### src/rtl/arm_mem_pkg.sv
// Shared definitions for the EXE/MEM to off-chip SRAM access path.
package arm_mem_pkg;

    // Access sequencer states: one 16-bit half per LOW/HIGH phase
    typedef enum logic [1:0] {
        IDLE = 2'd0,
        LOW  = 2'd1,
        HIGH = 2'd2,
        DONE = 2'd3
    } mem_state_e;

    // Byte address that maps onto SRAM word 0
    localparam logic [31:0] DEFAULT_BASE_ADDR = 32'd1024;

    // Halfword select appended below the word index to form sram_addr
    localparam logic HALF_LO = 1'b0;
    localparam logic HALF_HI = 1'b1;

endpackage

### src/rtl/sram_wait_counter.sv
// Wait-state counter for one SRAM half-access. Synchronous clear has
// priority over counting; tc flags the last cycle of a half-access.
module sram_wait_counter #(
    parameter int WAIT_CYCLES = 5,
    parameter int CW          = $clog2(WAIT_CYCLES)
) (
    input  logic clk,
    input  logic rst_n,
    input  logic clear,
    input  logic en,
    output logic tc
);

    logic [CW-1:0] count;

    // Count while enabled, return to zero on clear
    always_ff @(posedge clk or negedge rst_n) begin
        if (!rst_n) begin
            count <= '0;
        end else if (clear) begin
            count <= '0;
        end else if (en) begin
            count <= count + CW'(1);
        end
    end

    assign tc = (count == CW'(WAIT_CYCLES - 1));

endmodule

### src/rtl/sram_access_ctrl.sv
// Two-phase 32-bit access sequencer for a 16-bit asynchronous SRAM.
// Holds freeze while an access is in flight and pulses ready when done.
// Optional misalignment detection is compiled in with SRAM_ALIGN_CHECK_EN.
// Handshake: a request (mem_r_en | mem_w_en) seen in IDLE is accepted at
// that clock edge; freeze stays high until the DONE cycle, in which ready
// pulses for one cycle and the pipeline advances on the following edge.
module sram_access_ctrl
    import arm_mem_pkg::*;
#(
    parameter logic [31:0] BASE_ADDR   = DEFAULT_BASE_ADDR,
    parameter int          WAIT_CYCLES = 5,
    parameter int          SRAM_ADDR_W = 18
) (
    input  logic                   clk,
    input  logic                   rst_n,
    input  logic                   mem_r_en,
    input  logic                   mem_w_en,
    input  logic [31:0]            addr,
    input  logic [31:0]            wdata,
    output logic [31:0]            rdata,
    output logic                   ready,
    output logic                   freeze,
    output logic [SRAM_ADDR_W-1:0] sram_addr,
    output logic [15:0]            sram_wdata,
    input  logic [15:0]            sram_rdata,
    output logic                   sram_we_n,
    output logic                   sram_oe_n,
    output logic                   err
);

    mem_state_e             state, state_n;
    logic                   req;
    logic                   busy;
    logic                   tc;
    logic                   start_access;
    logic                   is_wr_q;
    logic [15:0]            wdata_hi_q;
    logic [SRAM_ADDR_W-2:0] word_q;
    logic [SRAM_ADDR_W-2:0] word_n;
    logic [31:0]            offset;
    logic                   unused_bits;

    assign req    = mem_r_en | mem_w_en;
    assign busy   = (state == LOW) || (state == HIGH);
    assign offset = addr - BASE_ADDR;
    assign word_n = offset[SRAM_ADDR_W:2];
    assign unused_bits = &{1'b0, offset[31:SRAM_ADDR_W+1], offset[1:0]};

`ifdef SRAM_ALIGN_CHECK_EN
    logic misalign;
    logic err_q;

    assign misalign     = |addr[1:0];
    assign start_access = (state == IDLE) && req && !misalign;

    // Sticky misalignment flag, visible from the DONE cycle onwards
    always_ff @(posedge clk or negedge rst_n) begin
        if (!rst_n) begin
            err_q <= 1'b0;
        end else if ((state == IDLE) && req && misalign) begin
            err_q <= 1'b1;
        end
    end

    assign err = err_q;
`else
    assign start_access = (state == IDLE) && req;
    assign err          = 1'b0;
`endif

    sram_wait_counter #(
        .WAIT_CYCLES (WAIT_CYCLES)
    ) u_wait_counter (
        .clk   (clk),
        .rst_n (rst_n),
        .clear (!busy || tc),
        .en    (busy),
        .tc    (tc)
    );

    // State register
    always_ff @(posedge clk or negedge rst_n) begin
        if (!rst_n) begin
            state <= IDLE;
        end else begin
            state <= state_n;
        end
    end

    // Next-state: LOW and HIGH each last WAIT_CYCLES, DONE lasts one cycle
    always_comb begin
        state_n = state;
        case (state)
            IDLE: begin
                if (start_access) begin
                    state_n = LOW;
                end else if (req) begin
                    state_n = DONE;  // only reachable with a misaligned request
                end
            end
            LOW:     if (tc) state_n = HIGH;
            HIGH:    if (tc) state_n = DONE;
            DONE:    state_n = IDLE;
            default: state_n = IDLE;
        endcase
    end

    // Latch the command, steer address/data per half, capture read data
    always_ff @(posedge clk or negedge rst_n) begin
        if (!rst_n) begin
            is_wr_q    <= 1'b0;
            wdata_hi_q <= '0;
            word_q     <= '0;
            sram_addr  <= '0;
            sram_wdata <= '0;
            rdata      <= '0;
        end else begin
            if (start_access) begin
                is_wr_q    <= mem_w_en;
                wdata_hi_q <= wdata[31:16];
                word_q     <= word_n;
                sram_addr  <= {word_n, HALF_LO};
                sram_wdata <= wdata[15:0];
            end
            if ((state == LOW) && tc) begin
                sram_addr  <= {word_q, HALF_HI};
                sram_wdata <= wdata_hi_q;
            end
            if (!is_wr_q && tc && (state == LOW)) begin
                rdata[15:0] <= sram_rdata;
            end
            if (!is_wr_q && tc && (state == HIGH)) begin
                rdata[31:16] <= sram_rdata;
            end
        end
    end

    // Strobes: write pulse releases on the last cycle so address/data hold
    assign sram_we_n = !(busy && is_wr_q && !tc);
    assign sram_oe_n = !(busy && !is_wr_q);
    assign freeze    = ((state == IDLE) && req) || busy;
    assign ready     = (state == DONE);

endmodule

### config.mk
export PLATFORM = asap7
export DESIGN_NAME = sram_access_ctrl
export DESIGN_NICKNAME = d
export VERILOG_FILES = /design/src/rtl/arm_mem_pkg.sv /design/src/rtl/sram_wait_counter.sv /design/src/rtl/sram_access_ctrl.sv
export SDC_FILE = /design/constraint.sdc
export NUM_CORES = 1
export LEC_CHECK = 0
export BUFFER_PORTS_ARGS = -buffer_cell BUFx3_ASAP7_75t_R
export CAP_MARGIN = 20
export CELL_PAD_IN_SITES_DETAIL_PLACEMENT = 0
export CELL_PAD_IN_SITES_GLOBAL_PLACEMENT = 1
export CORE_MARGIN = 2
export CORE_UTILIZATION = 35
export CORNER = TC
export CTS_CLUSTER_SIZE = 40
export DETAILED_ROUTE_END_ITERATION = 7
export HOLD_SLACK_MARGIN = 15.0
export PLACE_DENSITY = 0.66
export SLEW_MARGIN = 0
export SYNTH_ARGS = -nofsm -noshare
export SYNTH_HDL_FRONTEND = slang
export SYNTH_SLANG_ARGS = --single-unit
### constraint.sdc
# times in ps, capacitances in fF
create_clock -name clk -period 295 [get_ports clk]
set_input_delay 29.5 -clock clk [delete_from_list [all_inputs] [get_ports clk]]
set_output_delay 29.5 -clock clk [all_outputs]
set_load 0.5 [all_outputs]
### asap7_excerpts/config.mk
# Excerpt of asap7/config.mk
# A value set with ?= is a default, which the design's own settings replace.
export DONT_USE_CELLS          = *x1p*_ASAP7* *xp*_ASAP7*
export DONT_USE_CELLS          += SDF* ICG*
export PLACE_DENSITY ?= 0.60
export MIN_ROUTING_LAYER       ?= M2
export MIN_CLK_ROUTING_LAYER   ?= M4
export MAX_ROUTING_LAYER       ?= M7
### asap7_excerpts/tech.lef
# Excerpt of asap7/lef/asap7_tech_1x_201209.lef
LAYER M1
  TYPE ROUTING ;
  DIRECTION VERTICAL ;
  PITCH 0.036 ;
  WIDTH 0.018 ;
END M1
LAYER M2
  TYPE ROUTING ;
  DIRECTION HORIZONTAL ;
  WIDTH 0.018 ;
  PITCH 0.045 0.036 ;
END M2
LAYER M3
  TYPE ROUTING ;
  DIRECTION VERTICAL ;
  PITCH 0.036 ;
  WIDTH 0.018 ;
END M3
LAYER M4
  TYPE ROUTING ;
  DIRECTION HORIZONTAL ;
  PITCH 0.048 ;
  WIDTH 0.024 ;
END M4
LAYER M5
  TYPE ROUTING ;
  DIRECTION VERTICAL ;
  PITCH 0.048 ;
  WIDTH 0.024 ;
END M5
LAYER M6
  TYPE ROUTING ;
  DIRECTION HORIZONTAL ;
  PITCH 0.064 ;
  WIDTH 0.032 ;
END M6
LAYER M7
  TYPE ROUTING ;
  DIRECTION VERTICAL ;
  PITCH 0.064 ;
  WIDTH 0.032 ;
  TYPE ROUTING ;
  DIRECTION VERTICAL ;
END M7
# Excerpt of asap7/lef/asap7sc7p5t_28_R_1x_220121a.lef
SITE asap7sc7p5t
  CLASS CORE ;
  SIZE 0.054 BY 0.270 ;
END asap7sc7p5t
### asap7_excerpts/setRC.tcl
# Excerpt of asap7/setRC.tcl
# Resistance in kohm and capacitance in fF, per um of wire. Final timing uses extracted values instead.
set_layer_rc -layer M2 -resistance 4.62311E-02 -capacitance 1.84542E-01
set_layer_rc -layer M3 -resistance 3.63251E-02 -capacitance 1.53955E-01
set_layer_rc -layer M4 -resistance 2.03083E-02 -capacitance 1.89434E-01
set_layer_rc -layer M5 -resistance 1.93005E-02 -capacitance 1.71593E-01
set_layer_rc -layer M6 -resistance 1.18619E-02 -capacitance 1.76146E-01
set_layer_rc -layer M7 -resistance 1.25311E-02 -capacitance 1.47030E-01
set_wire_rc -signal -resistance 3.23151E-02 -capacitance 1.73323E-01
set_wire_rc -clock -resistance 5.13971E-02 -capacitance 1.44549E-01
### asap7_excerpts/cells.lib
/* Excerpt of the cell library that the flow read, with its values unchanged. Cells: for some kinds
   of gate, the type with the most total area after synthesis (run 1). Some cells of the worst setup
   path after layout (run 1) are included. Delay tables are given for some arcs of that path, cut to
   the rows and columns near its slews and loads. Where several tables fit an arc's edges, the
   slowest sets its delay; tables that set no delay on this path are left out. Units and nominal
   conditions, the same in each file, are given once. Everything else is left out. */
/* asap7/lib/NLDM/asap7sc7p5t_AO_RVT_TT_nldm_211120.lib.gz */
library (asap7sc7p5t_AO_RVT_TT_nldm_211120) {
  delay_model : table_lookup;
  capacitive_load_unit (1,ff);
  leakage_power_unit : "1pW";
  time_unit : "1ps";
  voltage_unit : "1V";
  nom_temperature : 25;
  nom_voltage : 0.7;
  operating_conditions (PVT_0P7V_25C) {
    process : 1;
    temperature : 25;
    voltage : 0.7;
  }
  cell (AO21x1_ASAP7_75t_R) {
    area : 0.08748;
    leakage_power () {
      value : 121.333;
    }
    pin (Y) {
      direction : output;
      function : "(A1 * A2) + (B)";
    }
    pin (A1) {
      direction : input;
      capacitance : 0.556025;
    }
    pin (A2) {
      direction : input;
      capacitance : 0.57002;
    }
    pin (B) {
      direction : input;
      capacitance : 0.570737;
    }
  }
}
/* asap7/lib/NLDM/asap7sc7p5t_INVBUF_RVT_TT_nldm_220122.lib.gz */
library (asap7sc7p5t_INVBUF_RVT_TT_nldm_211120) {
  lu_table_template (delay_template_7x7_x1) {
    variable_1 : input_net_transition;
    variable_2 : total_output_net_capacitance;
  }
  cell (BUFx3_ASAP7_75t_R) {
    area : 0.08748;
    pin (Y) {
      direction : output;
      function : "A";
      timing () {
        related_pin : "A";
        timing_sense : positive_unate;
        timing_type : combinational;
        cell_fall (delay_template_7x7_x1) {
          index_1 ("10, 20, 40, 80");
          index_2 ("1.44, 2.88");
          values ( \
            "18.3329, 20.5664", \
            "22.0225, 24.2364", \
            "28.2286, 30.5576", \
            "36.802, 39.3076" \
          );
        }
      }
    }
    pin (A) {
      direction : input;
      capacitance : 0.62959;
    }
  }
  cell (INVx1_ASAP7_75t_R) {
    area : 0.04374;
    leakage_power () {
      value : 51.1588;
    }
    pin (Y) {
      direction : output;
      function : "!A";
      timing () {
        related_pin : "A";
        timing_sense : negative_unate;
        timing_type : combinational;
        cell_fall (delay_template_7x7_x1) {
          index_1 ("10, 20, 40");
          index_2 ("0.72, 1.44, 2.88");
          values ( \
            "7.71302, 10.1596, 14.8368", \
            "10.1061, 13.3743, 18.4017", \
            "13.269, 17.8226, 24.5832" \
          );
        }
      }
    }
    pin (A) {
      direction : input;
      capacitance : 0.619928;
    }
  }
}
/* asap7/lib/NLDM/asap7sc7p5t_SEQ_RVT_TT_nldm_220123.lib */
library (asap7sc7p5t_SEQ_RVT_TT_nldm_220123) {
  lu_table_template (delay_template_7x7) {
    variable_1 : input_net_transition;
    variable_2 : total_output_net_capacitance;
  }
  cell (DFFASRHQNx1_ASAP7_75t_R) {
    area : 0.37908;
    leakage_power () {
      value : 288.555;
    }
    pin (QN) {
      direction : output;
      function : "IQN";
      timing () {
        related_pin : "CLK";
        timing_sense : non_unate;
        timing_type : rising_edge;
        cell_fall (delay_template_7x7) {
          index_1 ("20, 40");
          index_2 ("0.72, 1.44, 2.88");
          values ( \
            "57.3852, 63.2169, 72.3062", \
            "63.0432, 68.8819, 77.9739" \
          );
        }
      }
    }
    pin (CLK) {
      direction : input;
      capacitance : 0.462899;
    }
    pin (D) {
      direction : input;
      capacitance : 0.561679;
    }
    pin (RESETN) {
      direction : input;
      capacitance : 0.73979;
    }
    pin (SETN) {
      direction : input;
      capacitance : 1.07945;
    }
    ff (IQN,IQNN) {
      clear : "!SETN";
      clocked_on : "CLK";
      next_state : "!D";
      preset : "!RESETN";
    }
  }
}
/* asap7/lib/NLDM/asap7sc7p5t_SIMPLE_RVT_TT_nldm_211120.lib.gz */
library (asap7sc7p5t_SIMPLE_RVT_TT_nldm_211120) {
  lu_table_template (delay_template_7x7_x1) {
    variable_1 : input_net_transition;
    variable_2 : total_output_net_capacitance;
  }
  cell (NAND2x1_ASAP7_75t_R) {
    area : 0.08748;
    leakage_power () {
      value : 91.2355;
    }
    pin (Y) {
      direction : output;
      function : "(!A) + (!B)";
    }
    pin (A) {
      direction : input;
      capacitance : 0.990183;
    }
    pin (B) {
      direction : input;
      capacitance : 0.990331;
    }
  }
  cell (OR3x1_ASAP7_75t_R) {
    area : 0.08748;
    pin (Y) {
      direction : output;
      function : "(A) + (B) + (C)";
      timing () {
        related_pin : "A";
        timing_sense : positive_unate;
        timing_type : combinational;
        cell_fall (delay_template_7x7_x1) {
          index_1 ("10, 20");
          index_2 ("0.72, 1.44");
          values ( \
            "26.7856, 30.3813", \
            "29.6559, 33.2429" \
          );
        }
      }
    }
    pin (A) {
      direction : input;
      capacitance : 0.591509;
    }
    pin (B) {
      direction : input;
      capacitance : 0.553062;
    }
    pin (C) {
      direction : input;
      capacitance : 0.553348;
    }
  }
  cell (XOR2x2_ASAP7_75t_R) {
    area : 0.16038;
    pin (Y) {
      direction : output;
      function : "(A * !B) + (!A * B)";
      timing () {
        related_pin : "B";
        timing_sense : negative_unate;
        timing_type : combinational;
        when : "A";
        cell_rise (delay_template_7x7_x1) {
          index_1 ("5, 10, 20");
          index_2 ("2.88, 5.76");
          values ( \
            "36.3248, 42.84", \
            "38.0655, 44.5554", \
            "41.5295, 48.0387" \
          );
        }
      }
    }
    pin (A) {
      direction : input;
      capacitance : 0.920837;
    }
    pin (B) {
      direction : input;
      capacitance : 0.972031;
    }
  }
}
=== Use of the excerpt's cells after synthesis (run 1) ===
{| class="wikitable"
|+ Cells by type
! cell !! number !! area of all instances (um2)
|-
| DFFASRHQNx1 || 105 || 39.803
|-
| AO21x1 || 67 || 5.861
|-
| INVx1 || 73 || 3.193
|-
| NAND2x1 || 31 || 2.712
|-
| BUFx3 || 11 || 0.962
|-
| XOR2x2 || 3 || 0.481
|-
| OR3x1 || 5 || 0.437
|-
| other types (22) || 174 || 18.458
|-
| total || 469 || 71.909
|}

=== Cell delays on the worst setup path of the routed design (run 1) ===
With extracted wires. A load is pins plus wire; the timer also models wire resistance, so a delay can differ from the table's value at that load.

* Path kind: reg2out
* Clock arrival at the launching flip-flop: 66.8 ps

{| class="wikitable"
|+ Arcs
! cell !! timing arc !! edges !! input wire delay (ps) !! input transition (ps) !! fanout !! load capacitance (fF) !! arc delay (ps)
|-
| DFFASRHQNx1 || CLK->QN || rise->fall || 0.0 || 30.6 || 2 || 1.81 || 68.4
|-
| BUFx3 || A->Y || fall->fall || 0.3 || 31.0 || 2 || 1.80 || 26.0
|-
| XOR2x2 || B->Y || fall->rise || 0.1 || 9.5 || 5 || 3.43 || 39.1
|-
| INVx1 || A->Y || rise->fall || 0.2 || 21.8 || 1 || 0.63 || 10.0
|-
| OR3x1 || A->Y || fall->fall || 0.0 || 10.0 || 1 || 0.77 || 27.0
|-
| BUFx3 || A->Y || fall->fall || 0.1 || 12.5 || 1 || 1.09 || 18.7
|}

* Arrival time: 256.8 ps
* Data required time: 265.5 ps
* Slack: 8.7 ps

==> metrics, run 1 <==
first-pass GRT wire length=~2.9 mm; synth unique cells=29; vias in the first global route=between 5000 and 6000; GR Util M3=between 10% and 20%; Cells after Synth=469; XOR/XNOR share of the synthesized area=about 1.8%; fmax=3.493 GHz; largest net degree at the start of global routing=56; clock share of power=between 10 and 15%; H-tree depth=3; M4 Resource Use GR=2.385%; Synth warnings=1; Slew @ Worst Pin=123.7 ps; # diodes=0; TritonCTS clock tree=built; crit start category=flip-flop; core area=200.2 sq um; layout net count=roughly 1000; Simple-Gate Fraction of Synth Area=11.37%; worst path required time=266 ps; ranking of synthesized cells by area=DFFASRHQNx1 (55%), AO21x1 (8.2%), AOI21x1 (6.3%); status=complete, no violations; largest family of logic cells by synthesized area=compound AO/OA/AOI/OAI gates; arrival time worst endpoint=~260 ps; sequential power share=39.8%; Buffers on Ports=around 140; endpoints failing hold=0; total track usage=6.564%; clk sinks=105; Clock transition at path regs=31 ps; die width=18.33 um; Net Sw Power=0.0006692 W; Root Driver=BUFx4; final worst-path cycle share=97.05%; CP endpoint kind=output port; cell taking the most area after synthesis=DFFASRHQNx1; vias=5868; Peak VDD IR=4015 uV; Final WS setup=8.691 ps; Gate power share=48.1%; Fin Setup TNS=0 ps; drt drc=0; area share of fa/ha/maj cells after synthesis=0%; drt pass-1 iters=3; layout cell share with drive strength beyond 1=43.61%; GR peak layer=M3; clk buf depth=2; Worst Skew=4.590 ps; Net Sw Frac=35.13%; Overflow after GRT=0; critical path type=reg2out; Power Dens Cells=18060 mW/mm^2; area of the die=around 340 sq um; M2 GRT Util=13.10%; Slew Viols, Final=0; cell internal pwr=0.001235 W; pre-CTS setup slack=13.15 ps; crit-path max FO=5; Syn Std Cell Area=a little over 70 sq um; Area Growth Syn to Fin=46.63%; Leak=78.12 nW; WHS=17.59 ps; Finish-stage setup viols=0; HP Class=in2reg; WL/cell=roughly 1.8 um; # Max-Cap Violations=0; die height=approximately 18 um; initial core utilization=35.93%; total wire length after detailed routing=1.811 mm; Tmin final=286.3 ps; # fillers=1123; syn_area_per_cell=0.1533 sq um; Placer Congestion=0.5455; number of synthesized register bits=105; Detailed Route Iter0 Violations=between 100 and 150; RSZ-0062 raised after global routing=yes; Clk Latency, worst-skew pair=67 ps; Synth top area share=a little under three fifths; Slew headroom=61.35%; I/O pin count=155; Antenna Violating Nets Remaining=0; Compound-Gate Fraction of Synth Area=22.65%; Std-Cell Rows=52; dpl hpwl=roughly 1.3 mm; Seq/Total Area, Yosys=between 50 and 60%; drt via density=5.892; Num CTS Buffers=9
[synth_stat cells, drive strengths merged]
library cell / instances
AND2: 6
AND3: 21
AND4: 1
AND5: 1
AO21: 67
AO22: 1
AO221: 4
AOI21: 39
BUF: 32
DFFASRHQN: 105
INV: 75
NAND2: 31
NOR2: 21
OA21: 4
OA211: 17
OAI21: 20
OAI22: 3
OR2: 2
OR3: 5
OR4: 2
OR5: 2
TIEHI: 1
TIELO: 1
XNOR2: 5
XOR2: 3
[per-stage QoR]
stage / instance area (sq um) / utilization [%] / total power, W / cells
after floorplan: 76.46 / - / 0.001333 / 573
after global placement: 90.73 / 45.33 / 0.001596 / 803
after detailed placement: 90.73 / 45.33 / 0.001605 / 803
after CTS: 104.8 / 52.37 / 0.001917 / 988
after global routing: 105.4 / 52.68 / 0.001989 / 996
final: 105.4 / 52.68 / 0.001905 / 996
[cell type report]
class                      instances  area [sq um]  area share [%]
clock inverter                     5        0.4666          0.4425
tie                              106         4.636           4.397
timing repair buffer             335         27.21           25.80
sequential                       105         39.80           37.75
multi-input combinational        255         25.79           24.46
inverter                          75         3.310           3.139
tap                              104         3.033           2.876
clock buffer                      11         1.196           1.134
[placed cells by master, fill, tap and decap left out, types with 2 or more instances in the layout]
master | netlist | layout
AND2x2 | 6 | 6
AND3x1 | 21 | 20
AO21x1 | 67 | 67
AO221x1 | 4 | 4
AOI21x1 | 39 | 39
BUFx2 | 15 | 173
BUFx3 | 11 | 156
BUFx4 | 0 | 9
BUFx6f | 6 | 7
DFFASRHQNx1 | 105 | 105
INVx1 | 73 | 73
INVx2 | 2 | 2
INVx4 | 0 | 2
NAND2x1 | 31 | 31
NOR2x1 | 21 | 21
OA211x2 | 17 | 17
OA21x2 | 4 | 4
OAI21x1 | 20 | 20
OAI22x1 | 3 | 3
OR2x2 | 2 | 2
OR3x1 | 5 | 5
OR4x1 | 2 | 2
OR5x1 | 2 | 2
TIEHIx1 | 1 | 105
XNOR2x1 | 2 | 2
XNOR2x2 | 3 | 3
XOR2x2 | 3 | 3
[critical path, stage by stage (launching register included)]
cell,delay [ps]
DFFASRHQNx1,68
BUFx3,26
XOR2x2,39
INVx1,10
OR3x1,27
BUFx3,19
[timing repair]
action	in CTS	in global routing
setup buffers	4	1
hold buffers	165	7
cloned	0	0
setup endpoints to repair	1	1
resized for setup	0	1
hold endpoints to repair	122	12
pin swaps	0	2
[cells by family (layout without fill, tap and decap cells)]
group                     Yosys count  after routing
AOI/OAI and AO/OA                 155            155
DFF                               105            105
other                               2            106
buffers and inverters             107            426
and+or+nand+nor                    92             92
xor gates and xnor gates            8              8
[power by group through the flow]
stage,combinational [W],sequential [W],clock [W]
2_1_floorplan,0.000573,0.000760,0
3_3_place_gp,0.000817,0.000779,0
3_5_place_dp,0.000823,0.000782,0
4_1_cts,0.000923,0.000759,0.000235
5_1_grt,0.000972,0.000769,0.000247
6_report,0.000917,0.000758,0.000230
[per-layer routing]
layer	part of all wire (%)	vias to the layer above	routed length [um]
M3	51	306	922
M6	0	0	0
M2	36	3207	650
M5	4.9	0	88
M7	0	-	0
M4	8.3	101	150
M1	-	2254	-
[flip-flops by register name, indices dropped and copies added, names as in the netlist]
| name | flops |
|---|---|
| rdata | 32 |
| state | 2 |
| sram_addr | 18 |
| word_q | 17 |
| sram_wdata | 16 |
| wdata_hi_q | 16 |
| u_wait_counter.count | 3 |
| is_wr_q | 1 |
[worst paths after layout]
path | from | end | slack, ps | cells after the start
max | state[1] | sram_we_n | 9 | 5
min | addr[2] | word_q[0] | 18 | 5
max reg2reg | state[0] | rdata[12] | 9 | 6
min reg2reg | wdata_hi_q[14] | sram_wdata[14] | 55 | 1
max in group asynchronous | rst_n | sram_wdata[12] | 221 | 5
min in group asynchronous | rst_n | word_q[1] | 31 | 5
Note: power is estimated with default switching activity, not from simulation.
==> inputs of run 2 (changes only) <==
CORE_ASPECT_RATIO = 1.25   (was unset)
==> run 2 against run 1 <==
- largest power group unchanged
- clock-buffer cell count rose by 2
- worst setup slack improved by 0.95 ps
- core utilization rose by 0.095 points
- largest cell class unchanged
==> metrics, run 2 (synthesis results as in run 1) <==
status=complete, no violations; Final Util=a little over half; vias=5800; Slew headroom=~56%; die height=20.03 um; register area=39.80 sq um; drt via density=roughly 5.8; worst path required time=266 ps; GR Util M3=between 10% and 20%; H-tree depth=3; largest registers=rdata: 32 flops, sram_addr: 18 flops, word_q: 17 flops; CP max-delay cell=DFFASRHQNx1; cell internal pwr=0.001251 W; Slew Viols, Final=0; M2 GRT Util=13.58%; Power Dens Cells=18190 mW/mm^2; WL/cell=1.817 um; layout net count=between 900 and 1000; Buffers on Ports=138; Clk Latency, worst-skew pair=67 ps; endpoints failing hold=0; drt drc=0; # fillers=around 1100; largest net degree at the start of global routing=43; TritonCTS clock tree=built; critical path type=reg2out; RSZ-0062 raised after global routing=yes; # diodes=0; commonest non-fill, non-tap cell in the layout=BUFx2; arrival time worst endpoint=256 ps; M4 Resource Use GR=2.062%; initial core utilization=between 30% and 40%; pre-CTS setup slack=6.381 ps; Largest Register=rdata; crit start category=flip-flop; Area Growth Syn to Fin=46.47%; total track usage=6.603%; dpl hpwl=1.266 mm; crit path cell chain=BUFx3 -> AND3x2 -> BUFx6f -> OR3x1 -> BUFx3; area of the multi-input gates=25.79 sq um; Tmin final=285.4 ps; Placer Congestion=0.5403; Worst Skew=4.670 ps; Num CTS Buffers=9; # Max-Cap Violations=0; I/O pin count=155; final worst-path cycle share=96.73%; Detailed Route Iter0 Violations=138; Net Sw Power=0.0006647 W; Net Sw Frac=34.70%; Antenna Violating Nets Remaining=0; clk sinks=105; Leak=77.33 nW; total wire length after detailed routing=about 1.8 mm; sequential power share=between 30% and 40%; fmax=roughly 3.5 GHz; delay of the slowest cell on the worst path=around 66 ps; Final WS setup=~9.6 ps; Peak VDD IR=3813 uV; crit-path max FO=5; core area=199.6 sq um; die width=16.82 um; drt pass-1 iters=4; GR peak layer=M3; HP Class=in2reg; clock share of power=12.3%; clk buf depth=2; Overflow after GRT=0; Gate power share=around half; Finish-stage setup viols=0; CP endpoint kind=output port; layout cell share with drive strength beyond 1=43.10%; vias in the first global route=5798; Root Driver=BUFx4; area of the die=336.8 sq um; most frequent cells in the layout=BUFx2 (169), BUFx3 (152), DFFASRHQNx1 (105), TIEHIx1 (105), INVx1 (73); Slew @ Worst Pin=between 100 and 150 ps; Std-Cell Rows=58; Power, Total=0.001915 W; max reg flops=32; CP dominant cell by count=BUFx3; Clock transition at path regs=29 ps; first-pass GRT wire length=2.941 mm
run 2: critical path: cells and delay by family, from the launching register on:
family | cells | cell delay [ps]
simple gates | 2 | 56
buf+inv | 3 | 67
flops | 1 | 66
run 2: power groups by stage:
stage | registers [W] | clock network (W) | logic (W)
6_report | 0.000759 | 0.000235 | 0.000922
4_1_cts | 0.000760 | 0.000240 | 0.000922
3_3_place_gp | 0.000773 | 0 | 0.000820
3_5_place_dp | 0.000775 | 0 | 0.000828
2_1_floorplan | 0.000760 | 0 | 0.000573
5_1_grt | 0.000770 | 0.000252 | 0.000983
run 2: final cells by class:
type	count	share of cell area (%)
repair buffers	327	25.32
multi-input cells	255	24.49
flip-flops and latches	105	37.79
clock buffers	13	1.398
clock inverters	3	0.2492
inverters	75	3.142
well taps	116	3.212
tie cells	106	4.402
run 2: what timing repair did:
item / CTS / global route
pin swaps: 0 / 1
hold buffers: 162 / 5
setup endpoints to repair: 1 / 3
hold endpoints to repair: 127 / 5
resized for setup: 1 / 1
setup buffers: 3 / 3
run 2: worst paths after layout:
path | start | to | slack (ps) | depth (start not counted)
hold / removal | wdata[3] | sram_wdata[3] | 19 | 5
setup / recovery | u_wait_counter.count[0] | sram_we_n | 10 | 5
min in group asynchronous | rst_n | sram_addr[13] | 24 | 5
hold reg to reg | wdata_hi_q[10] | sram_wdata[10] | 55 | 1
setup reg to reg | state[1] | sram_wdata[15] | 11 | 6
max in group asynchronous | rst_n | sram_addr[4] | 209 | 5
run 2: metal layers:
layer	vias up	part of all wire, %	wire, um
M1	2237	-	-
M3	288	50	914
M4	90	7.4	135
M7	-	0	0
M6	0	0	0
M2	3185	37	670
M5	0	5.3	97
run 2: metrics by stage:
| stage | std cells | cell area, sq um | TNS (ps) | hold WS (ps) |
|---|---|---|---|---|
| 4_1_cts | 992 | 104.7 | 0 | 15.07 |
| 5_1_grt | 1000 | 105.3 | -2.015 | 15.13 |
| 3_5_place_dp | 811 | 90.85 | 0 | 47.39 |
| 3_3_place_gp | 811 | 90.85 | 0 | 47.25 |
| 6_report | 1000 | 105.3 | 0 | 19.14 |
| 2_1_floorplan | 573 | 76.46 | 0 | 8.337 |
==> inputs of run 3 (changes only) <==
==> constraint.sdc (replaced) <==
# times in ps, capacitances in fF
create_clock -name clk -period 295 [get_ports clk]
set_input_delay 14.75 -clock clk [delete_from_list [all_inputs] [get_ports clk]]
set_output_delay 14.75 -clock clk [all_outputs]
set_load 0.5 [all_outputs]
==> run 3 against run 2 <==
- sequential power barely moved
- global-route usage fell by 0.10 points
- largest power group unchanged
- highest routed layer unchanged
- worst setup slack improved by 0.14 ps
- maximum frequency barely moved
- clock-buffer cell count did not move
- die area did not move
- worst hold slack got worse by 2.6 ps
==> metrics, run 3 (synthesis results as in run 1) <==
drt drc=0; CP endpoint kind=flip-flop; layout cell share with drive strength beyond 1=46.15%; highest routed metal layer=M5; RSZ-0062 raised after global routing=no; Largest Register=rdata; Overflow after GRT=0; arrival time worst endpoint=roughly 330 ps; Antenna Violating Nets Remaining=0; WL/cell=about 1.8 um; M4 WL=about 160 um; clk sinks=between 100 and 150; layout net count=1016; I/O pin count=155; Clock transition at path regs=29 ps; vias=6062; Worst Skew=4.390 ps; largest net degree at the start of global routing=47; most frequent cells in the layout=BUFx2 (224), BUFx3 (151), DFFASRHQNx1 (105), TIEHIx1 (105), INVx1 (73); drt via density=between 5 and 6; clk buf depth=2; WL M3=940 um; total track usage=6.500%; Clk Latency, worst-skew pair=66 ps; # Max-Cap Violations=0; final worst-path cycle share=96.68%; Power Dens Cells=17610 mW/mm^2; crit start category=flip-flop; die width=16.82 um; DRT M2 WL=689 um; pre-CTS setup slack=16.47 ps; Std-Cell Rows=58; HP Class=in2reg; Num CTS Buffers=9; Area Growth Syn to Fin=51.62%; crit-path max FO=36; r2r startpoint=state[0]; Worst R2R Path Depth=6; Placer Congestion=around 0.54; Root Driver=BUFx4; r2r setup slk=10 ps; # diodes=0; max reg flops=32; total wire length after detailed routing=1.863 mm; Finish-stage setup viols=0; area of the die=~340 sq um; Fin Setup TNS=0 ps; commonest non-fill, non-tap cell in the layout=BUFx2; die height=between 20 and 25 um; vias in the first global route=5510; Peak VDD IR=3848 uV; Buffers on Ports=~140; Hold Crit Depth=5; Detailed Route Iter0 Violations=84; Final WS setup=between 9 and 10 ps; dpl hpwl=roughly 1.3 mm; Slew headroom=between 40 and 50%; Tmin final=285.2 ps; H-tree depth=3; worst path required time=roughly 340 ps; Final Util=54.63%; largest registers=rdata: 32 flops, sram_addr: 18 flops, word_q: 17 flops; drt pass-1 iters=4; TritonCTS clock tree=built; initial core utilization=36.03%; first-pass GRT wire length=2.851 mm; Slew Viols, Final=0; Critical path origin=state[0]; hold path start=addr[15]; core area=between 150 and 200 sq um; endpoints failing hold=0; Slew @ Worst Pin=173.9 ps; Hold EP=word_q[13]; critical path type=reg2reg; fmax=about 3.5 GHz; Leak=81.45 nW; status=complete, no violations; worst r2r dst=sram_wdata[5]
## run 3: layout make-up
class | instances | area (sq um)
fill | 1082 | 90.54
sequential | 105 | 39.80
timing repair buffer | 380 | 30.53
multi-input combinational | 255 | 25.78
tie | 106 | 4.636
tap | 116 | 3.383
inverter | 75 | 3.310
clock buffer | 13 | 1.443
clock inverter | 2 | 0.1458
## run 3: power breakdown
part / leakage [nW] / total [W] / switching [W] / internal, W
Clock: 1.91 / 0.000225 / 0.000134 / 0.0000902
Combinational: 62.0 / 0.000933 / 0.000415 / 0.000518
Sequential: 17.5 / 0.000762 / 0.000114 / 0.000648
Total: 81.5 / 0.00192 / 0.000664 / 0.00126
## run 3: stage by stage
stage,hold WS [ps],cell area (sq um),std cells,power [W]
6_report,16.50,109.0,1052,0.001920
3_5_place_dp,35.29,90.76,810,0.001601
3_3_place_gp,36.71,90.76,810,0.001591
4_1_cts,-18.19,104.7,993,0.001915
2_1_floorplan,-6.413,76.46,573,0.001333
5_1_grt,15.12,109.0,1052,0.002002
## run 3: how the worst max path moves through the flow
stage	end	depth (start not counted)
after floorplan	sram_wdata[10]	5
after CTS	sram_we_n	4
after detailed placement	sram_addr[14]	4
after global placement	sram_addr[14]	4
after global routing	sram_addr[14]	6
final	sram_wdata[5]	6
## run 3: metal layers
| metal | vias to the layer above | track usage, % |
|---|---|---|
| M4 | 84 | 2.179 |
| M1 | 2342 | - |
| M5 | 0 | 2.630 |
| M6 | 0 | 0 |
| M3 | 329 | 13.18 |
| M2 | 3307 | 13.77 |
| M7 | - | 0 |
## run 3: worst max-delay path, cell delays in order, from the launching register on
cell and delay, ps:
DFFASRHQNx1 87, OA211x2 48, BUFx10 34, NAND2x1 13, BUFx2 20, OA211x2 37
AOI21x1 13
## run 3: what timing repair did
item / in CTS / in global routing
setup buffers: 2 / 3
pin swaps: 0 / 1
hold buffers: 166 / 56
cloned: 0 / 0
hold endpoints to repair: 136 / 40
gates resized for setup: 1 / 0
endpoints found under the setup margin: 1 / 1
